<file path="config.mk">
export PLATFORM = asap7
export DESIGN_NAME = fnd_scan_controller_flat
export DESIGN_NICKNAME = d
export VERILOG_FILES = /design/src/rtl/fnd_scan_controller_if.sv /design/src/rtl/fnd_scan_controller.sv /design/src/flat_wrapper.sv
export SDC_FILE = /design/constraint.sdc
export NUM_CORES = 1
export LEC_CHECK = 0
export ABC_CLOCK_PERIOD_IN_PS = 480
export BUFFER_PORTS_ARGS = -buffer_cell BUFx2_ASAP7_75t_R
export CAP_MARGIN = 0
export CORE_MARGIN = 0.75
export CORE_UTILIZATION = 55
export CORNER = BC
export DETAILED_ROUTE_END_ITERATION = 12
export PLACE_DENSITY_LB_ADDON = 0.05
export SLEW_MARGIN = 40
export SYNTH_ARGS = -nofsm -noshare
export SYNTH_HDL_FRONTEND = slang
export SYNTH_SLANG_ARGS = --single-unit
</file>
<file path="constraint.sdc">
# times in ps, capacitances in fF
create_clock -name i_clk -period 480 [get_ports i_clk]
set_input_delay 24 -clock i_clk [delete_from_list [all_inputs] [get_ports i_clk]]
set_output_delay 24 -clock i_clk [all_outputs]
set_load 0.5 [all_outputs]
</file>
<file path="src/rtl/fnd_scan_controller_if.sv">
// rtl/fnd_scan_controller_if.sv - value/load handshake and FND drive signals of the scan controller
interface fnd_scan_controller_if;
    logic [13:0] i_value;
    logic        i_load;
    logic        o_busy;
    logic        o_ovf;
    logic [1:0]  o_digitSelect;
    logic [7:0]  o_fndFont;

    // Value source side: presents a value and pulses load, watches busy/ovf and the FND drive
    modport master (
        output i_value,
        output i_load,
        input  o_busy,
        input  o_ovf,
        input  o_digitSelect,
        input  o_fndFont
    );

    // Controller side
    modport slave (
        input  i_value,
        input  i_load,
        output o_busy,
        output o_ovf,
        output o_digitSelect,
        output o_fndFont
    );
endinterface

</file>
<file path="src/rtl/fnd_scan_controller.sv">
// rtl/fnd_scan_controller.sv - binary-to-BCD double-dabble and 4-digit multiplexed FND scan
module fnd_scan_controller #(
    parameter int SCAN_DIV = 100_000,
    parameter int BLANK_LZ = 1
) (
    input  logic                  i_clk,
    input  logic                  i_reset,
    fnd_scan_controller_if.slave  bus
);
    localparam int              PW         = (SCAN_DIV > 1) ? $clog2(SCAN_DIV) : 1;
    localparam logic [PW-1:0]   PRESC_LAST = PW'(SCAN_DIV - 1);
    localparam logic [13:0]     MAX_VALUE  = 14'd9999;

    typedef enum logic [1:0] {
        S_IDLE,
        S_CONV,
        S_COMMIT
    } state_t;

    state_t      state_q;
    logic [3:0]  iter_q;
    logic [13:0] bin_q;
    logic [15:0] bcd_q;
    logic [15:0] disp_q;
    logic        busy_q;
    logic        ovf_q;

    logic [15:0] bcd_adj;
    logic [29:0] dd_shift_d;

    logic [PW-1:0] presc_q;
    logic [1:0]    sel_q;
    logic [1:0]    sel_d;
    logic [7:0]    font_q;
    logic [7:0]    font_d;
    logic [3:0]    digit_d;
    logic [15:0]   upper_d;
    logic          blank_d;

    function automatic logic [7:0] seg_font(input logic [3:0] d);
        case (d)
            4'd0:    seg_font = 8'hC0;
            4'd1:    seg_font = 8'hF9;
            4'd2:    seg_font = 8'hA4;
            4'd3:    seg_font = 8'hB0;
            4'd4:    seg_font = 8'h99;
            4'd5:    seg_font = 8'h92;
            4'd6:    seg_font = 8'h82;
            4'd7:    seg_font = 8'hF8;
            4'd8:    seg_font = 8'h80;
            4'd9:    seg_font = 8'h90;
            default: seg_font = 8'hFF;
        endcase
    endfunction

    // One double-dabble step: add 3 to every BCD nibble >= 5, then shift the binary MSB in
    always_comb begin
        bcd_adj = bcd_q;
        for (int i = 0; i < 4; i++) begin
            if (bcd_q[4*i +: 4] >= 4'd5) begin
                bcd_adj[4*i +: 4] = bcd_q[4*i +: 4] + 4'd3;
            end
        end
        dd_shift_d = {bcd_adj, bin_q} << 1;
    end

    // Controller FSM: capture, 14 conversion iterations, then an atomic commit to the display
    always_ff @(posedge i_clk) begin
        if (i_reset) begin
            state_q <= S_IDLE;
            iter_q  <= 4'd0;
            bin_q   <= 14'd0;
            bcd_q   <= 16'd0;
            disp_q  <= 16'd0;
            busy_q  <= 1'b0;
            ovf_q   <= 1'b0;
        end else begin
            case (state_q)
                S_IDLE: begin
                    if (bus.i_load) begin
                        bin_q   <= (bus.i_value > MAX_VALUE) ? MAX_VALUE : bus.i_value;
                        ovf_q   <= (bus.i_value > MAX_VALUE);
                        bcd_q   <= 16'd0;
                        iter_q  <= 4'd0;
                        busy_q  <= 1'b1;
                        state_q <= S_CONV;
                    end
                end
                S_CONV: begin
                    bcd_q  <= dd_shift_d[29:14];
                    bin_q  <= dd_shift_d[13:0];
                    iter_q <= iter_q + 4'd1;
                    if (iter_q == 4'd13) begin
                        state_q <= S_COMMIT;
                    end
                end
                S_COMMIT: begin
                    disp_q  <= bcd_q;
                    busy_q  <= 1'b0;
                    state_q <= S_IDLE;
                end
                default: begin
                    state_q <= S_IDLE;
                    busy_q  <= 1'b0;
                end
            endcase
        end
    end

    // Font is computed for the slot being selected next so select and font change together
    always_comb begin
        sel_d   = (presc_q == PRESC_LAST) ? sel_q + 2'd1 : sel_q;
        digit_d = disp_q[{sel_d, 2'b00} +: 4];
        upper_d = disp_q >> {sel_d, 2'b00};
        blank_d = (BLANK_LZ != 0) && (sel_d != 2'd0) && (upper_d == 16'd0);
        font_d  = blank_d ? 8'hFF : seg_font(digit_d);
    end

    // Free-running slot prescaler and registered select/font outputs
    always_ff @(posedge i_clk) begin
        if (i_reset) begin
            presc_q <= '0;
            sel_q   <= 2'd0;
            font_q  <= 8'hFF;
        end else begin
            presc_q <= (presc_q == PRESC_LAST) ? '0 : presc_q + PW'(1);
            sel_q   <= sel_d;
            font_q  <= font_d;
        end
    end

    assign bus.o_busy        = busy_q;
    assign bus.o_ovf         = ovf_q;
    assign bus.o_digitSelect = sel_q;
    assign bus.o_fndFont     = font_q;
endmodule

</file>
<file path="src/flat_wrapper.sv">
// flat-port wrapper written by rule: the top's interface ports become plain ports
module fnd_scan_controller_flat 
#(
    parameter int SCAN_DIV = 100_000,
    parameter int BLANK_LZ = 1
)
  (i_clk, i_reset, bus_i_value, bus_i_load, bus_o_busy, bus_o_ovf, bus_o_digitSelect, bus_o_fndFont);
  fnd_scan_controller_if bus_i ();
  input  logic i_clk;
  input  logic i_reset;
  input wire logic [$bits(bus_i.i_value)-1:0] bus_i_value;
  input wire logic [$bits(bus_i.i_load)-1:0] bus_i_load;
  output wire logic [$bits(bus_i.o_busy)-1:0] bus_o_busy;
  output wire logic [$bits(bus_i.o_ovf)-1:0] bus_o_ovf;
  output wire logic [$bits(bus_i.o_digitSelect)-1:0] bus_o_digitSelect;
  output wire logic [$bits(bus_i.o_fndFont)-1:0] bus_o_fndFont;
  assign bus_i.i_value = bus_i_value;
  assign bus_i.i_load = bus_i_load;
  assign bus_o_busy = bus_i.o_busy;
  assign bus_o_ovf = bus_i.o_ovf;
  assign bus_o_digitSelect = bus_i.o_digitSelect;
  assign bus_o_fndFont = bus_i.o_fndFont;
  fnd_scan_controller #(.SCAN_DIV(SCAN_DIV), .BLANK_LZ(BLANK_LZ)) u_core (.i_clk(i_clk), .i_reset(i_reset), .bus(bus_i));
endmodule
</file>
==> results.yml, run 1 <==
setup_path:
  critPathRequiredTime_ps: 520
  crit_type: "reg -> reg"
  cp-start-kind: "flop"
  r2r_start: "u_core.bus.o_digitSelect[0]$_SDFF_PP0_"
  r2r-end: "u_core.bus.o_fndFont[4]$_SDFF_PP1_"
  worstPathMaxFanout: 15
  cp-end-kind: "flop"
  r2r_slack_ps: 140
  rr_worst_depth: 8
  crit_arrival_ps: 380
pwr:
  sequentialPowerShare: 0.551
  pwr-share-clk: 0.369
  power.density_nw_per_um2: 7360
  p_sw_frac: 0.246
  internal_power_uw: 360
  leakagePower_nw: 40.4
  p_sw_uw: 117
  pwr-share-comb: 0.080
  ir_drop_mv: 3.17
clocking:
  cts_made_buffers: 9
  clk-insertion-delay-late_ps: 49
  clock-sinks: 80
  cts_resized: 0
  cts_tree: "built"
  clk_pin_slew_ps: 30
  htreeDepth: 3
  ctsLongestPathBuffers: 2
  cts-root-buf: "BUFx2"
logic_synthesis:
  netlist_top_cells_area: "DFFHQNx1, NAND2x1, OR3x1, OA211x2, INVx1"
  synth_area_um2: 60.1
  synth_top_area_share: 0.388
  yosys_warnings: 1
  yosys.area.top_type: "DFFHQNx1"
  syn_inst: 482
  synth-async-reset-ratio: 0
  ys.flop_type: "DFFHQNx1"
  avgSynthCellArea_um2: 0.125
  ys_seq_area_frac: 0.388
  syn_nets: 499
  synth_seq_cells: 80
  synthDistinctLibCells: 31
placed_design:
  place.gp.congestion: 0.545
  post-dp-hpwl_um: 735
  numPortBuffers: 27
  place_area_um2: 62.0
layout:
  layout.nets: 519
  multi_input_area_um2: 31.6
  regArea_um2: 23.3
  fillers: 554
  drive_gt1_frac: 0.262
  mostFrequentLayoutCell: "DFFHQNx1"
  layout_common_cells: "DFFHQNx1, INVx1, BUFx2, NAND2x1, OR3x1"
  area_delta_synth_final_pct: 7.83
  diodes: 0
  design_area_um2: 64.8
status:
  status: "finished, final reports clean"
job:
  maxCapViolCount: 0
global_routing:
  grt.overflow.total: 0
  grt_util_all_layers: 0.0910
  grt_pass1_vias: 3745
  grt_start_max_net_pins: 34
  grt_pass1_wl_mm: 1.68
detailed_routing:
  dr_total_vias: 4282
  route.detailed.drc: 0
  first_pass_iters: 4
  first_iter_violations: 159
  drt_wl_total_mm: 1.00
  detail-route-antenna-nets: 0
  wl_per_cell_um: 1.72
  vias_per_cell: 7.34
sta:
  drv_slew: 0
  fmaxAchievable_mhz: 2940
  worstMarginPinSlew_ps: 184
  timing.setup.tns_ps: 0
  period_minus_slack_ps: 340
  clock_skew_ps: 4.63
  hold_viol_final: 0
  finalCritPeriodShare: 0.708
  relSlewSlack: 0.426
  rsz0062_at_grt: "no"
  setup_viol: 0
hold_path:
  hp-class: "in -> reg"
  min_from: "bus_i_value[0]"
  hold_depth: 3
  hold_path_end: "u_core.bin_q[0]$_SDFFE_PP0P_"
floorplanning:
  chipHeight_um: 12.0
  initial_core_util: 0.562
  core-area_um2: 107
  die_w_um: 12.0
  io-pin-count: 29
  num_rows: 38
  die_area_um2: 143
power groups by stage:
stage	registers [mW]	logic [mW]	clock network, mW
6_report	0.263	0.0383	0.176
3_3_place_gp	0.272	0.0355	0
4_1_cts	0.263	0.0381	0.177
2_1_floorplan	0.271	0.0297	0
5_1_grt	0.263	0.0400	0.186
3_5_place_dp	0.273	0.0357	0
worst max-delay path by stage:
| stage | start | depth (start not counted) | endpoint |
|---|---|---|---|
| final | u_core.bus.o_digitSelect[0]$_SDFF_PP0_ | 8 | u_core.bus.o_fndFont[4]$_SDFF_PP1_ |
| after global placement | u_core.bus.o_digitSelect[0]$_SDFF_PP0_ | 8 | u_core.bus.o_fndFont[4]$_SDFF_PP1_ |
| after floorplan | u_core.presc_q[0]$_SDFF_PP0_ | 9 | u_core.presc_q[16]$_SDFF_PP0_ |
| after CTS | u_core.bus.o_digitSelect[0]$_SDFF_PP0_ | 8 | u_core.bus.o_fndFont[4]$_SDFF_PP1_ |
| after global routing | u_core.bus.o_digitSelect[0]$_SDFF_PP0_ | 8 | u_core.bus.o_fndFont[4]$_SDFF_PP1_ |
| after detailed placement | u_core.bus.o_digitSelect[0]$_SDFF_PP0_ | 8 | u_core.bus.o_fndFont[4]$_SDFF_PP1_ |
registers in the layout, summed over array words and instances, names as in the netlist:
name and flops:
u_core.bus.o_digitSelect 2, u_core.disp_q 16, u_core.bus.o_fndFont 7, u_core.state_q 2
u_core.bus.o_busy 1, u_core.bcd_q 16, u_core.bus.o_ovf 1, u_core.bin_q 14
u_core.iter_q 4, u_core.presc_q 17
cells by family after synthesis:
family,Yosys count,synth area share
AOI/OAI and AO/OA,121,0.229
xor gates and xnor gates,12,0.0320
adders and majority gates,2,0.00436
buffers and inverters,96,0.0856
DFF,80,0.388
other,1,0.000727
and+or+nand+nor,170,0.260
metrics by stage:
stage / instances / utilization / hold slack [ps] / power, mW / worst slack [ps]
2_1_floorplan: 482 / - / 26.0 / 0.301 / 182
3_3_place_gp: 553 / 0.579 / 34.4 / 0.308 / 151
3_5_place_dp: 553 / 0.579 / 34.9 / 0.308 / 146
4_1_cts: 582 / 0.606 / 0.742 / 0.478 / 146
5_1_grt: 583 / 0.606 / 1.01 / 0.489 / 131
6_report: 583 / 0.606 / 3.89 / 0.477 / 140
Yosys cell counts, drive strengths merged (6+ instances only):
library cell and n:
NAND2 44, OA211 25, OR4 6, AND2 11, OAI22 14, OAI21 14, AO221 8, OR5 7
XNOR2 8, OR2 13, NOR2 8, AO32 12, AO21 31, INV 64, AND3 25, DFFHQN 80
OA21 12, OR3 45, AND4 6, BUF 32
metal layers:
layer  wire (µm)  GRT usage  up-vias  share of wire
M1             -          -     1720              -
M2           425      0.228     2302           0.42
M3           476      0.170      221           0.48
M4            80     0.0239       39          0.080
M5            19     0.0247        0          0.019
M6             0          0        0              0
M7             0          0        -              0
cell type report:
cell class,instances,area share
inverters,64,0.0432
multi-input cells,305,0.488
flip-flops and latches,80,0.360
tie cells,1,0.000675
clock buffers,14,0.0259
repair buffers,41,0.0461
clock inverters,2,0.00270
well taps,76,0.0342
worst max-delay path, cell delays in order, from the launching register on:
cell	delay, ps
DFFHQNx1	75
INVx1	44
NAND2x1	36
OR5x1	25
OA211x2	20
AND4x1	50
AND4x1	30
AO221x1	28
OR2x2	20
repair_timing:
action | CTS | global route
hold buffers | 13 | 1
endpoints found under the hold margin | 12 | 1
setup buffers | 0 | 0
endpoints found under the setup margin | 0 | 0
Note: power is estimated with default switching activity, not from simulation.
==> run 2, diff against run 1 <==
--- a/config.mk
+++ b/config.mk
@@ -5,7 +5,7 @@
 export SDC_FILE = /design/constraint.sdc
 export NUM_CORES = 1
 export LEC_CHECK = 0
-export ABC_CLOCK_PERIOD_IN_PS = 480
+export ABC_CLOCK_PERIOD_IN_PS = 280
 export BUFFER_PORTS_ARGS = -buffer_cell BUFx2_ASAP7_75t_R
 export CAP_MARGIN = 0
 export CORE_MARGIN = 0.75
==> constraint.sdc (replaced) <==
# times in ps, capacitances in fF
create_clock -name i_clk -period 280 [get_ports i_clk]
set_input_delay 14 -clock i_clk [delete_from_list [all_inputs] [get_ports i_clk]]
set_output_delay 14 -clock i_clk [all_outputs]
set_load 0.5 [all_outputs]
==> results.yml, run 2 (same netlist as run 1, synthesis figures left out) <==
status:
  status: "finished, final reports clean"
clocking:
  clock-sinks: 80
  clk_pin_slew_ps: 29
  cts_made_buffers: 9
  cts_tree: "built"
  cts-root-buf: "BUFx2"
  htreeDepth: 3
  clk-insertion-delay-late_ps: 49
  ctsLongestPathBuffers: 2
global_routing:
  grt_pass1_wl_mm: 1.74
  grt_util_all_layers: 0.0949
  grt.overflow.total: 0
  busiest_layer: "M2"
  grt_use_m3: 0.182
  m2_usage: 0.237
  grt_use_m4: 0.0147
  grt_pass1_vias: 3999
  grt_start_max_net_pins: 26
hold_path:
  hp-class: "in -> reg"
  min_from: "bus_i_value[3]"
layout:
  reg_top3: "u_core.presc_q (17), u_core.bcd_q (16), u_core.disp_q (16)"
  drive_gt1_frac: 0.319
  layoutNonFillerInstCount: 621
  top_register: "u_core.presc_q"
  mostFrequentLayoutCell: "DFFHQNx1"
  layout.nets: 557
  layout_common_cells: "DFFHQNx1, INVx1, BUFx2, NAND2x1, OR3x1"
  diodes: 0
  area_delta_synth_final_pct: 13.1
  final_util: 0.636
  largest_reg_flops: 17
  fillers: 567
setup_path:
  cp-end-kind: "flop"
  r2r_start: "u_core.presc_q[2]$_SDFF_PP0_"
  cp_slowest_cell: "OR5x1"
  cp-start-kind: "flop"
  crit_arrival_ps: 314
  crit_type: "reg -> reg"
  critPathMostFrequentCell: "OR3x1"
  crit_buf_inv: 0
  critPathRequiredTime_ps: 323
  worstPathMaxFanout: 8
  r2r_slack_ps: 9
  crit_chain: "OR5x1, OR3x1, OR3x2, OR3x1, OR3x1, OR3x1, XOR2x2, AND2x4"
  crit_path_max_incr_delay_ps: 51
  crit_path_start: "u_core.presc_q[2]$_SDFF_PP0_"
  critPathTopFamily: "simple AND/OR/NAND/NOR gates"
detailed_routing:
  first_pass_iters: 4
  vias_per_cell: 7.14
  first_iter_violations: 139
  dr_total_vias: 4432
  wl_per_cell_um: 1.69
  route.detailed.drc: 0
  detail-route-antenna-nets: 0
  drt_wl_total_mm: 1.05
floorplanning:
  chipHeight_um: 12.0
  initial_core_util: 0.562
  io-pin-count: 29
  die_w_um: 12.0
  core-area_um2: 107
  die_area_um2: 143
  num_rows: 38
pwr:
  pwr-share-comb: 0.091
  power_uw: 798
  pwr-share-clk: 0.346
  sequentialPowerShare: 0.563
  power.density_nw_per_um2: 11700
  ir_drop_mv: 5.07
  internal_power_uw: 596
  p_sw_frac: 0.254
  p_sw_uw: 203
  leakagePower_nw: 45.0
sta:
  finalCritPeriodShare: 0.969
  worstMarginPinSlew_ps: 82.5
  rsz0062_at_grt: "no"
  drv_slew: 0
  period_minus_slack_ps: 271
  fmaxAchievable_mhz: 3690
  setup_viol: 0
  clock_skew_ps: 4.53
  hold_viol_final: 0
  relSlewSlack: 0.742
  timing.setup.tns_ps: 0
placed_design:
  post-dp-hpwl_um: 764
  numPortBuffers: 27
  dpl.cell_count: 580
  place.gp.congestion: 0.550
job:
  maxCapViolCount: 0
## run 2: area by class of cell
class | instances | area, µm² | share of cell area
clock buffers | 14 | 1.43 | 0.0210
clock inverters | 2 | 0.219 | 0.00322
inverters | 64 | 2.80 | 0.0412
multi-input cells | 305 | 31.6 | 0.465
flip-flops and latches | 80 | 23.3 | 0.343
well taps | 76 | 2.22 | 0.0326
tie cells | 1 | 0.0437 | 0.000643
repair buffers | 79 | 6.30 | 0.0926
## run 2: per-stage QoR
step                      setup WS (ps)  hold WS (ps)  area [µm²]
final                              8.66          3.28        68.0
after global routing               1.75         0.249        68.0
after CTS                          2.68         0.770        67.7
after detailed placement           3.56          32.6        64.4
after global placement             8.20          32.2        64.4
after floorplan                   -13.4          16.0        60.1
## run 2: final timing paths
kind,end,depth (start not counted)
worst max-delay path,u_core.presc_q[16]$_SDFF_PP0_,8
worst min-delay path,u_core.bin_q[3]$_SDFFE_PP0P_,5
worst max register to register,u_core.presc_q[16]$_SDFF_PP0_,8
worst min register to register,u_core.bin_q[10]$_SDFFE_PP0P_,1
## run 2: repair_timing
action | 4_1_cts | 5_1_grt
hold endpoints to repair | 20 | 1
setup buffers | 0 | 2
hold buffers | 22 | 1
gates resized for setup | 0 | 3
endpoints found under the setup margin | 0 | 6
## run 2: layer usage
metal | wire length (µm) | vias up
M7 | 0 | -
M3 | 495 | 232
M1 | - | 1796
M6 | 0 | 0
M4 | 80 | 30
M5 | 26 | 0
M2 | 445 | 2374
## run 2: worst reg2reg max path: cells and delay by family, from the launching register on
family / cells / stage delay, ps
simple gates: 7 / 192
flops: 1 / 49
xor+xnor: 1 / 26
## run 2: power by group through the flow
stage	logic, mW	registers, mW	clock network, mW
floorplan	0.0508	0.465	0
detailed placement	0.0655	0.466	0
global placement	0.0650	0.466	0
finish	0.0730	0.450	0.276
CTS	0.0725	0.450	0.279
global route	0.0764	0.451	0.291
==> run 3, diff against run 2 <==
--- a/config.mk
+++ b/config.mk
@@ -8,7 +8,6 @@
 export ABC_CLOCK_PERIOD_IN_PS = 280
 export BUFFER_PORTS_ARGS = -buffer_cell BUFx2_ASAP7_75t_R
 export CAP_MARGIN = 0
-export CORE_MARGIN = 0.75
 export CORE_UTILIZATION = 55
 export CORNER = BC
 export DETAILED_ROUTE_END_ITERATION = 12
==> results.yml, run 3 (same netlist as run 1, synthesis figures left out) <==
status:
  status: "finished, final reports clean"
layout:
  largest_reg_flops: 17
  design_area_um2: 68.2
  top_register: "u_core.presc_q"
  final_util: 0.638
  layout.nets: 557
  area_delta_synth_final_pct: 13.4
  drive_gt1_frac: 0.318
  mostFrequentLayoutCell: "DFFHQNx1"
  reg_top3: "u_core.presc_q (17), u_core.bcd_q (16), u_core.disp_q (16)"
  diodes: 0
  layoutNonFillerInstCount: 620
  layout_common_cells: "DFFHQNx1, INVx1, BUFx2, NAND2x1, OR3x1"
job:
  maxCapViolCount: 0
pwr:
  p_sw_frac: 0.232
  internal_power_uw: 636
  pwr-share-clk: 0.369
  pwr-share-comb: 0.088
  power_uw: 828
  sequentialPowerShare: 0.543
  p_sw_uw: 192
  power.density_nw_per_um2: 12100
  ir_drop_mv: 5.48
  leakagePower_nw: 45.2
sta:
  fmaxAchievable_mhz: 3670
  drv_slew: 0
  finalCritPeriodShare: 0.974
  relSlewSlack: 0.688
  clock_skew_ps: 4.40
  rsz0062_at_grt: "no"
  setup_viol: 0
  hold_viol_final: 0
  fin_ws_ps: 7.29
  worstMarginPinSlew_ps: 99.8
  period_minus_slack_ps: 273
  hold_ws_ps: 4.66
  timing.setup.tns_ps: 0
clocking:
  clock-sinks: 80
  clk-insertion-delay-late_ps: 48
  cts_tree: "built"
  ctsLongestPathBuffers: 2
  clk_pin_slew_ps: 28
  cts-root-buf: "BUFx2"
  htreeDepth: 3
  cts_made_buffers: 9
detailed_routing:
  detail-route-antenna-nets: 0
  route.detailed.drc: 0
  first_iter_violations: 124
  drt_wl_total_mm: 1.05
  first_pass_iters: 4
  wl_per_cell_um: 1.70
  dr_total_vias: 4417
  vias_per_cell: 7.12
global_routing:
  grt_pass1_vias: 4097
  grt_util_all_layers: 0.0887
  grt.overflow.total: 0
  grt_pass1_wl_mm: 1.80
  grt_start_max_net_pins: 26
placed_design:
  pre_cts_ws_ps: 3.33
  place_area_um2: 64.4
  dpl.cell_count: 580
  numPortBuffers: 27
  place.gp.congestion: 0.554
  post-dp-hpwl_um: 780
setup_path:
  critPathMostFrequentCell: "OR2x2"
  crit_arrival_ps: 312
  cp_slowest_cell: "DFFHQNx1"
  crit_path_max_incr_delay_ps: 41
  crit_type: "reg -> reg"
  crit_chain: "OR2x2, OR5x1, OR3x2, OA211x2, AND4x1, BUFx6f, NAND2x1, AO221x1, OR2x2"
  cp-end-kind: "flop"
  worstPathMaxFanout: 9
  cp-start-kind: "flop"
  critPathRequiredTime_ps: 320
floorplanning:
  initial_core_util: 0.562
  die_area_um2: 155
  num_rows: 38
  core-area_um2: 107
  die_w_um: 12.5
  chipHeight_um: 12.5
  io-pin-count: 29
hold_path:
  hp-class: "in -> reg"
-- run 3: worst paths after layout --
path,endpoint,slack (ps),cells after the start,start
max,u_core.bus.o_fndFont[4]$_SDFF_PP1_,7,9,u_core.presc_q[16]$_SDFF_PP0_
min,u_core.bin_q[9]$_SDFFE_PP0P_,5,5,bus_i_value[9]
max reg2reg,u_core.bus.o_fndFont[4]$_SDFF_PP1_,7,9,u_core.presc_q[16]$_SDFF_PP0_
min reg2reg,u_core.bin_q[9]$_SDFFE_PP0P_,36,1,u_core.bin_q[9]$_SDFFE_PP0P_
-- run 3: layout make-up --
cell class | instances | area [µm²]
fillers | 600 | 38.7
multi-input cells | 305 | 31.6
flip-flops and latches | 80 | 23.3
repair buffers | 79 | 6.28
inverters | 64 | 2.80
well taps | 76 | 2.22
clock buffers | 15 | 1.87
tie cells | 1 | 0.0437
-- run 3: per-layer routing --
layer	vias to the layer above	wire (µm)	GRT usage
M5	0	29	0.0291
M1	1795	-	-
M7	-	0	0
M4	35	82	0.0200
M6	0	0	0
M3	230	495	0.168
M2	2357	445	0.217
-- run 3: critical path: cells and delay by family (launching register included) --
kind                   cells  cell delay [ps]
and+or+nand+nor            6              145
AOI/OAI and AO/OA          2               58
DFF                        1               41
buffers and inverters      1               18
-- run 3: repair_timing --
action | 4_1_cts | 5_1_grt
setup endpoints to repair | 0 | 6
endpoints found under the hold margin | 17 | 1
gates resized for setup | 0 | 3
hold buffers | 23 | 1
setup buffers | 0 | 1
-- run 3: power by group through the flow --
stage                     combinational [mW]  sequential (mW)  clock [mW]
final                                 0.0728            0.450       0.306
after global routing                  0.0768            0.451       0.324
after CTS                             0.0725            0.450       0.309
after detailed placement              0.0654            0.467           0
after global placement                0.0650            0.466           0
after floorplan                       0.0508            0.465           0
